==> src/rtl/status_flags_unit.sv <==
// ============================================================================
//  Module   : status_flags_unit
//  Purpose  : Z/N/C/V status register with sticky overflow and a LIFO flag stack
//  Revision : 1.0  initial release
// ============================================================================
`default_nettype none

module status_flags_unit #(
   parameter int DATA_W      = 16,
   parameter int STACK_DEPTH = 4,
   parameter int SP_W        = 3
) (
   input  logic              clock_i,
   input  logic              reset_i,
   input  logic              valid_i,
   input  logic [3:0]        opc_i,
   input  logic [DATA_W:0]   alu_ans_i,
   input  logic              alu_ovf_i,
   input  logic [DATA_W-1:0] hi_ans_i,
   input  logic [DATA_W-1:0] lo_ans_i,
   input  logic              sr_wr_en_i,
   input  logic [15:0]       sr_wr_data_i,
   input  logic              push_i,
   input  logic              pop_i,
   input  logic              clr_sticky_i,
   output logic [15:0]       sr_out_o,
   output logic [SP_W-1:0]   stk_level_o,
   output logic              stk_full_o,
   output logic              stk_empty_o
);

   // flags_q = {SV, Z, N, C, V}
   logic [4:0]      flags_q, flags_d;
   logic            err_q, err_d;
   logic [SP_W-1:0] level_q, level_d;
   logic [4:0]      stk_q [STACK_DEPTH];

   logic            full_w, empty_w, push_ok_w, pop_ok_w, err_w, upd_en_w;
   logic [4:0]      pop_data_w;
   logic            z_w, n_w, c_w, v_w;
   logic [DATA_W-1:0] res_w;
   logic            unused_wr_bits;

   assign unused_wr_bits = ^sr_wr_data_i[15:5];

   assign full_w    = (level_q == SP_W'(STACK_DEPTH));
   assign empty_w   = (level_q == '0);
   assign push_ok_w = push_i && !pop_i && !full_w;
   assign pop_ok_w  = pop_i && !push_i && !empty_w;
   assign err_w     = (push_i && pop_i) || (push_i && !pop_i && full_w)
                    || (pop_i && !push_i && empty_w);
   assign res_w     = alu_ans_i[DATA_W-1:0];
   assign upd_en_w  = valid_i && ((opc_i <= 4'd5) || (opc_i == 4'd10));

   always_comb begin
      pop_data_w = '0;
      for (int i = 0; i < STACK_DEPTH; i++) begin
         if (level_q - SP_W'(1) == SP_W'(i)) pop_data_w = stk_q[i];
      end
   end

   always_comb begin
      z_w = flags_q[3];
      n_w = flags_q[2];
      c_w = flags_q[1];
      v_w = flags_q[0];
      if (opc_i <= 4'd5) begin
         z_w = (res_w == '0);
         n_w = res_w[DATA_W-1];
         v_w = alu_ovf_i;
         if (opc_i <= 4'd1) c_w = alu_ans_i[DATA_W];
      end else if (opc_i == 4'd10) begin
         z_w = (hi_ans_i == '0) && (lo_ans_i == '0);
         n_w = hi_ans_i[DATA_W-1];
         v_w = (hi_ans_i != {DATA_W{lo_ans_i[DATA_W-1]}});
      end
   end

   // Flag write priority: software write, then pop restore, then result update
   always_comb begin
      flags_d    = flags_q;
      flags_d[4] = clr_sticky_i ? 1'b0 : flags_q[4];
      if (sr_wr_en_i) begin
         flags_d = sr_wr_data_i[4:0];
      end else if (pop_ok_w) begin
         flags_d = pop_data_w;
      end else if (upd_en_w) begin
         flags_d[3:0] = {z_w, n_w, c_w, v_w};
         if (v_w) flags_d[4] = 1'b1;
      end
      err_d   = err_w || (err_q && !clr_sticky_i);
      level_d = level_q;
      if (push_ok_w)     level_d = level_q + SP_W'(1);
      else if (pop_ok_w) level_d = level_q - SP_W'(1);
   end

   always_ff @(posedge clock_i) begin
      if (reset_i) begin
         flags_q <= '0;
         err_q   <= 1'b0;
         level_q <= '0;
      end else begin
         flags_q <= flags_d;
         err_q   <= err_d;
         level_q <= level_d;
      end
   end

   // Stack storage needs no reset: the level counter defines which entries are live
   always_ff @(posedge clock_i) begin
      for (int i = 0; i < STACK_DEPTH; i++) begin
         if (push_ok_w && (level_q == SP_W'(i))) stk_q[i] <= flags_q;
      end
   end

   assign sr_out_o    = {10'b0, err_q, flags_q};
   assign stk_level_o = level_q;
   assign stk_full_o  = full_w;
   assign stk_empty_o = empty_w;

endmodule

`default_nettype wire
==> config.mk <==
export PLATFORM = ihp-sg13g2
export DESIGN_NAME = status_flags_unit
export DESIGN_NICKNAME = d
export VERILOG_FILES = /design/src/rtl/status_flags_unit.sv
export SDC_FILE = /design/constraint.sdc
export NUM_CORES = 1
export LEC_CHECK = 0
export ABC_CLOCK_PERIOD_IN_PS = 1300
export BUFFER_PORTS_ARGS = -buffer_cell sg13g2_buf_2
export CAP_MARGIN = 10
export CORE_MARGIN = 20
export CORE_UTILIZATION = 25
export DETAILED_ROUTE_END_ITERATION = 6
export GPL_ROUTABILITY_DRIVEN = 1
export SYNTH_ARGS = -nofsm -noshare
export SYNTH_HDL_FRONTEND = slang
export SYNTH_SLANG_ARGS = --single-unit
==> constraint.sdc <==
create_clock -name clock_i -period 1.3 [get_ports clock_i]
set_input_delay 0.195 -clock clock_i [delete_from_list [all_inputs] [get_ports clock_i]]
set_output_delay 0.195 -clock clock_i [all_outputs]
set_load 0.01 [all_outputs]
* After elaboration in Yosys (flattened, before gate mapping)
Memory sizes are Yosys's and may differ from the RTL's.
Cells that the tools add are included.
** Operators by class
- Add/subtract/negate cells :: 2
- Equality and inequality tests :: 9
- Reduce and logical (&&, ||, !) cells :: 38
- Multiplexer cells :: 36
- Order comparisons :: 2
** Operator list (number)
- $mux 5 :: 10
- $logic_not 16->1 :: 3
- $mux 1 :: 21
- $ne 16x16->1 :: 1
- $reduce_or 5->1 :: 3
- $logic_and 1x1->1 :: 14
- $eq 3x2->1 const B :: 4
- $reduce_bool 3->1 :: 3
- $eq 3x1->1 const B :: 2
- $logic_not 3->1 :: 2
- $mux 2 :: 3
- $mux 3 :: 2
- $logic_not 1->1 :: 5
- $eq 4x4->1 const B :: 1
- $le 4x1->1 const B :: 1
- $le 4x3->1 const B :: 1
- $logic_or 1x1->1 :: 4
- $reduce_bool 4->1 :: 1
- $add 3x1->3 const B :: 1
- $eq 3x3->1 const B :: 1
- $reduce_and 3->1 :: 1
- $sub 3x1->3 const B :: 1
- $reduce_and 2->1 :: 1
- $reduce_bool 2->1 :: 1
** Storage, ports and cells
- Memories :: 1
- Logic and storage cells :: 94
- Register bits after elaboration :: 9
- Input port bits :: 77
- Bits in writable memories :: 20
** Memory list
- stk_q :: words 4, width 5, rd ports 4, clocked after memory_dff 0, wr ports 1, RTL line 36 : logic [4:0] stk_q [STACK_DEPTH];

* Logic depth before layout (Yosys ltp)
Gate-level depths: netlist of run 1.
- Word-level depth :: 10
- Gate-level depth with buffers :: 7

* Worst setup path after synthesis of run 1
Ideal clock, no wire load.
- Path type :: input-to-reg
- Start point :: in opc_i[0]
- End point :: reg flags_q[2]
- Library setup time :: 0.123 ns
- Setup slack :: 0.248 ns
- Data arrival time :: 0.928 ns
- Stages :: 5
- Buffers on the path :: 0
- Path through :: nand2b_1 -> a221oi_1 -> mux2_1 -> nor3_1 -> nor4_2
** Between the ends
- Longest elaborated chain between the ends :: 5
** Ends and longest elaborated chain
- start, declared :: RTL line 16 : input logic [3:0] opc_i,
- $le 4x3->1 / $eq 4x4->1 (equally long branches) :: RTL line 53, 67, 72
- $mux 1 / $logic_or 1x1->1 (equally long branches) :: RTL line 67, 53
- $mux 5 / $logic_and 1x1->1 (equally long branches) :: RTL line 87, 53
- $mux 5 / $reduce_bool 3->1 (equally long branches)
- $mux 5 / $reduce_and 2->1 (equally long branches)
- end signal, assigned :: RTL line 103 : flags_q <= flags_d;
- end, declared :: RTL line 33 : logic [4:0] flags_q, flags_d;
Several ways; a longest one is shown, not always the timed one. The select of a mux whose other input is x is not followed.
A chain may end at the register's enable or synchronous reset.

* Worst setup path after layout of run 1
- Start point :: reg level_q[1] (netlist: stk_level_o[1])
- End point :: out stk_full_o
** Between the ends
- Longest elaborated chain between the ends :: 1
** Ends and longest elaborated chain
- start, declared :: RTL line 35 : logic [SP_W-1:0] level_q, level_d;
- start signal, assigned :: RTL line 105 : level_q <= level_d;
- $eq 3x3->1 :: RTL line 46 : assign full_w = (level_q == SP_W'(STACK_DEPTH));
- end, declared :: RTL line 28 : output logic stk_full_o,
No other way between the ends.

==> flow_metrics.env, run 1 <==
export IMPL_synth_top_cell_area_share=0.431
export IMPL_synth_top_area_cell="dfrbpq_1"
export IMPL_path_clk_slew_ps=40
export IMPL_cp_arrival_ps=930
export IMPL_min_path_type="in -> reg"
export IMPL_root_buffer="buf_4"
export IMPL_final_cell_mix="77 x buf_2, 29 x dfrbpq_1, 29 x tiehi"
export IMPL_r2r_cells=6
export IMPL_hold_violations=0
export IMPL_peakVddDrop_mv=4.97
export IMPL_fin_util=0.351
export IMPL_grt_pass1_vias=1999
export IMPL_ys_warn_count=1
export IMPL_period_needed_ps=1130
export IMPL_min_period_over_period=0.866
export IMPL_first_pass_iters=4
export IMPL_vias=1831
export IMPL_synthCells=202
export IMPL_power_share_combinational=0.130
export IMPL_chipWidth_um=155
export IMPL_place_gp_congestion=0.643
export IMPL_antenna_found_initial=0
export IMPL_final_common_cell="buf_2"
export IMPL_drive_gt1_frac=0.284
export IMPL_clock_sinks=29
export IMPL_p_sw_uw=383
export IMPL_crit_path_end_kind="primary output"
export IMPL_die_area_mm2=0.0240
export IMPL_cts_htree_levels=3
export IMPL_areaGrowthSynthToFinish_pct=33.2
export IMPL_cts_repair_resized=0
export IMPL_p_clk_frac=0.226
export IMPL_start_util=0.263
export IMPL_num_rows=29
export IMPL_port_buffers=76
export IMPL_drc=0
export IMPL_insertion_delay_ps=220
export IMPL_p_int_mw=1.73
export IMPL_core_area_mm2=0.0125
export IMPL_grtUsageTotal=0.0505
export IMPL_num_antenna_cells=0
export IMPL_hold_depth=3
export IMPL_ant_nets=0
export IMPL_synth_top_cells_by_area="dfrbpq_1 43%, mux2_1 14%, nor4_1 5.0%, o21ai_1 3.3%, buf_1 2.9%"
export IMPL_max_freq_mhz=888
export IMPL_yosys_area_share_simple=0.264
export IMPL_leakagePower_nw=524
export IMPL_hold_end="flags_q[1]"
export IMPL_outcome="completed"
export IMPL_sw_frac_of_total=0.181
export IMPL_setup_viol=0
export IMPL_avgViaCountPerCell=5.58
export IMPL_grt_pass1_wl_mm=13.0
export IMPL_final_nets=404
export IMPL_ys_seq_area_frac=0.431
export IMPL_rr_startpoint="stk_level_o[1]"
export IMPL_path_max_fanout=7
export IMPL_ctsHoldBuffers=0
export IMPL_die_y_um=155
export IMPL_grt_max_degree=9
export IMPL_io_pins=98
export IMPL_maxCapViolCount=0
export IMPL_synth_mux_area_frac=0.143
export IMPL_r2r_slack_ps=180
export IMPL_min_from="sr_wr_data_i[1]"
export IMPL_cp_required_ps=1110
export IMPL_finalSetupTns_ps=0
export IMPL_grt_ovfl_total=0
export IMPL_drtIter0Drc=58
export IMPL_syn_avg_cell_area_um2=16.3
export IMPL_synth_distinct_cells=34
export IMPL_slew_violations=0
export IMPL_cts_setup_buffers=0
export IMPL_taps=0
export IMPL_slew_headroom=0.877
export IMPL_syn_area_mm2=0.00330
export IMPL_timing_rr_end="flags_q[0]"
export IMPL_critPathLaunchType="flop"
export IMPL_powerDensity_mw_per_mm2=481
export IMPL_wl_per_cell_um=26.4
export IMPL_dpl_hpwl_mm=7.21
export IMPL_synth_comb_area_leader="simple AND/OR/NAND/NOR gates"
export IMPL_seqPwrFrac=0.644
export IMPL_ys_ff_latch=29
export IMPL_rsz0062_at_grt="no"
export IMPL_crit_type="reg -> out"
export IMPL_cts_buffers=9
export IMPL_synth_compound_area_share=0.0940
export IMPL_finalWirelength_mm=8.67
export IMPL_cts_tree="done"
export IMPL_drv_fanout=0
export IMPL_clock_skew_final_ps=1.94
export IMPL_hold_slack_ps=162
export IMPL_worst_slew_pin_slew_ps=309
export IMPL_cts_buffer_depth=2
export IMPL_synthXorXnorAreaFrac=0.00440
-- how the worst max path moves through the flow --
| stage | startpoint | endpoint | slack [ps] | depth (start not counted) |
|---|---|---|---|---|
| 6_report | stk_level_o[1] | stk_full_o | 170 | 3 |
| 5_1_grt | stk_level_o[1] | stk_full_o | 80 | 3 |
| 4_1_cts | stk_level_o[1] | stk_full_o | 150 | 3 |
| 3_5_place_dp | hi_ans_i[1] | flags_q[4] | 50 | 7 |
| 3_3_place_gp | hi_ans_i[8] | flags_q[4] | 90 | 7 |
| 2_1_floorplan | opc_i[0] | flags_q[2] | 250 | 5 |
-- synthesized netlist by cell type, drive strengths merged --
cell    count
and2        7
nand3       7
and3        2
or2         2
nor4       16
or4         1
xnor2       1
a22oi       5
a221oi      4
o21ai      12
nand4       7
inv         7
nor2       13
tiehi       1
mux2       26
buf        18
nor3        8
nand2b      5
nor2b       5
and4        1
nand2      11
nand3b      2
a21oi       7
a21o        2
dfrbpq     29
tielo       1
or3         2
-- power groups by stage --
stage	sequential [mW]	combinational, mW	clock, mW
2_1_floorplan	1.36	0.155	0
3_3_place_gp	1.37	0.264	0
3_5_place_dp	1.38	0.272	0
4_1_cts	1.36	0.274	0.494
5_1_grt	1.37	0.304	0.536
6_report	1.36	0.275	0.479
-- cell type report --
cell class / instances / area [um^2]
clock buffer: 9 / 131
clock inverter: 3 / 16.3
fill: 829 / 8130
inverter: 7 / 39.9
multi-input combinational: 146 / 1670
sequential: 29 / 1420
tie: 39 / 283
timing repair buffer: 95 / 836
-- cell families (layout without fill, tap and decap cells) --
family | count (synthesis) | after routing
buffers and inverters | 25 | 114
xor gates and xnor gates | 1 | 1
muxes | 26 | 26
other | 2 | 39
DFF | 29 | 29
and+or+nand+nor | 89 | 89
AOI/OAI and AO/OA | 30 | 30
-- state kept, by name, summed over array words and instances, names as in the netlist --
name,count
err_q,1
stk_q,20
stk_level_o,3
flags_q,5
-- critical path, stage by stage (launching register included) --
cell and delay [ps]:
dfrbpq_1 250, nor2_1 220, and2_1 150, buf_2 90
-- through the flow --
stage                     worst slack, ps  cell area, um^2  cells  power, mW
final                                 174             4390    328       2.12
after global routing                 75.7             4390    328       2.21
after CTS                             150             4390    328       2.13
after detailed placement             55.0             4250    316       1.65
after global placement               87.5             4250    316       1.64
after floorplan                       248             3570    239       1.52
-- per-layer routing --
layer   vias to the layer above  GRT usage  wire [um]
Metal4                        0          0        249
Metal2                      826      0.104       3480
Metal3                       38     0.0984       4940
Metal1                      967          -          -
Metal5                        -          0          0
No activity file was read; power rests on OpenSTA's default activity.
==> run 2, diff against run 1 <==
--- a/config.mk
+++ b/config.mk
@@ -5,7 +5,7 @@
 export SDC_FILE = /design/constraint.sdc
 export NUM_CORES = 1
 export LEC_CHECK = 0
-export ABC_CLOCK_PERIOD_IN_PS = 1300
+export ABC_CLOCK_PERIOD_IN_PS = 1100
 export BUFFER_PORTS_ARGS = -buffer_cell sg13g2_buf_2
 export CAP_MARGIN = 10
 export CORE_MARGIN = 20
==> constraint.sdc (replaced) <==
create_clock -name clock_i -period 1.1 [get_ports clock_i]
set_input_delay 0.165 -clock clock_i [delete_from_list [all_inputs] [get_ports clock_i]]
set_output_delay 0.165 -clock clock_i [all_outputs]
set_load 0.01 [all_outputs]
==> run 2 against run 1 <==
Compared with the run above: first-iteration DRC count shrank 17%; sequential share of layout area shrank 0.95 points; core utilization grew 1.2 points; sequential power grew 18%; critical path type is now reg -> reg.
==> flow_metrics.env, run 2 (synthesized netlist as in run 1, its figures left out) <==
export IMPL_outcome="completed"
export IMPL_ant_nets=0
export IMPL_drtIter0Drc=48
export IMPL_insertion_delay_ps=220
export IMPL_crit_path_end_kind="flop"
export IMPL_drv_fanout=0
export IMPL_clock_skew_final_ps=6.00
export IMPL_slew_violations=0
export IMPL_first_pass_iters=4
export IMPL_vias=1830
export IMPL_finalSetupTns_ps=0
export IMPL_slew_headroom=0.886
export IMPL_grt_max_degree=9
export IMPL_final_common_cell="buf_2"
export IMPL_drc=0
export IMPL_worstPathCellList="buf_2, nand2b_1, nor2_1, buf_1, mux2_1"
export IMPL_crit_type="reg -> reg"
export IMPL_hold_slack_ps=145
export IMPL_wl_per_cell_um=26.1
export IMPL_grt_ovfl_total=0
export IMPL_die_y_um=155
export IMPL_avgViaCountPerCell=5.37
export IMPL_r2r_cells=5
export IMPL_post_dp_cell_area_mm2=0.00436
export IMPL_min_period_over_period=0.937
export IMPL_crit_family="buffers and inverters"
export IMPL_final_cell_mix="83 x buf_2, 29 x tiehi, 27 x dfrbpq_1"
export IMPL_taps=0
export IMPL_rsz0062_at_grt="no"
export IMPL_hold_end="flags_q[1]"
export IMPL_cts_buffer_depth=2
export IMPL_path_clk_slew_ps=40
export IMPL_hold_depth=3
export IMPL_design_area_mm2=0.00454
export IMPL_max_freq_mhz=970
export IMPL_cts_tree="done"
export IMPL_cts_htree_levels=3
export IMPL_io_pins=98
export IMPL_grt_pass1_vias=2009
export IMPL_fin_util=0.363
export IMPL_chipWidth_um=155
export IMPL_min_from="sr_wr_data_i[1]"
export IMPL_port_buffers=76
export IMPL_cp_arrival_ps=1140
export IMPL_setup_viol=0
export IMPL_cp_required_ps=1210
export IMPL_hold_violations=0
export IMPL_leakagePower_nw=516
export IMPL_period_needed_ps=1030
export IMPL_start_util=0.263
export IMPL_grtUsageTotal=0.0513
export IMPL_clock_sinks=29
export IMPL_die_area_mm2=0.0240
export IMPL_num_rows=29
export IMPL_areaGrowthSynthToFinish_pct=37.6
export IMPL_largest_reg_flops=20
export IMPL_num_antenna_cells=0
export IMPL_core_area_mm2=0.0125
export IMPL_critPathSlowestCell="dfrbpq_2"
export IMPL_worst_slew_pin_slew_ps=285
export IMPL_cts_buffers=9
export IMPL_place_gp_congestion=0.643
export IMPL_final_nets=417
export IMPL_top_register="stk_q"
export IMPL_antenna_found_initial=0
export IMPL_min_path_type="in -> reg"
export IMPL_peakVddDrop_mv=3.49
export IMPL_root_buffer="buf_4"
export IMPL_finalWirelength_mm=8.90
export IMPL_timing_rr_end="stk_q[3][1]"
export IMPL_drive_gt1_frac=0.305
export IMPL_grt_pass1_wl_mm=13.2
export IMPL_maxCapViolCount=0
export IMPL_slowest_delay_ps=260
export IMPL_powerDensity_mw_per_mm2=553
export IMPL_path_max_fanout=8
export IMPL_r2r_slack_ps=70
export IMPL_crit_buf_inv=2
export IMPL_dpl_hpwl_mm=7.41
export IMPL_critPathLaunchType="flop"
export IMPL_rr_startpoint="stk_level_o[1]"
run 2: per-stage QoR:
| stage | setup slack (ps) | power [mW] | cells |
|---|---|---|---|
| 2_1_floorplan | 60.1 | 1.79 | 239 |
| 3_3_place_gp | -71.0 | 1.95 | 326 |
| 3_5_place_dp | -82.9 | 1.95 | 326 |
| 4_1_cts | 44.7 | 2.52 | 338 |
| 5_1_grt | 13.4 | 2.62 | 341 |
| 6_report | 69.5 | 2.51 | 341 |
run 2: area by class of cell:
| class | count | area (um^2) |
|---|---|---|
| clock buffers | 9 | 131 |
| clock inverters | 3 | 16.3 |
| fillers | 826 | 7980 |
| inverters | 7 | 39.9 |
| multi-input cells | 146 | 1670 |
| flip-flops and latches | 29 | 1420 |
| tie cells | 39 | 283 |
| repair buffers | 108 | 974 |
run 2: worst max path at each step:
| stage | start | to | slack, ps | cells after the start |
|---|---|---|---|---|
| 6_report | stk_level_o[1] | stk_q[3][1] | 70 | 5 |
| 5_1_grt | stk_level_o[1] | flags_q[1] | 10 | 6 |
| 2_1_floorplan | stk_level_o[1] | stk_q[3][3] | 60 | 5 |
| 4_1_cts | stk_level_o[1] | flags_q[1] | 40 | 6 |
| 3_5_place_dp | hi_ans_i[8] | flags_q[4] | -80 | 6 |
| 3_3_place_gp | hi_ans_i[8] | flags_q[4] | -70 | 6 |
run 2: routing by layer:
metal / track usage / wire [um] / vias up / part of all wire
Metal1: - / - / 989 / -
Metal2: 0.103 / 3810 / 815 / 0.43
Metal3: 0.101 / 4960 / 26 / 0.56
Metal4: 0 / 126 / 0 / 0.014
Metal5: 0 / 0 / - / 0
run 2: worst reg2reg max path, stage by stage (launching register included):
cell and delay [ps]:
dfrbpq_2 260, buf_2 130, nand2b_1 90, nor2_1 120, buf_1 150, mux2_1 180
run 2: timing repair:
| action | 4_1_cts | 5_1_grt |
|---|---|---|
| setup buffers | 0 | 3 |
| pin swaps | 0 | 2 |
| setup endpoints to repair | 5 | 1 |
| hold buffers | 0 | 0 |
| gates resized for setup | 2 | 1 |
| endpoints found under the hold margin | 0 | 0 |
| gates cloned | 0 | 0 |
run 2: power breakdown:
| group | internal (mW) | total, mW | switching (mW) |
|---|---|---|---|
| Combinational | 0.185 | 0.337 | 0.152 |
| Sequential | 1.57 | 1.61 | 0.0477 |
| Clock | 0.306 | 0.560 | 0.254 |
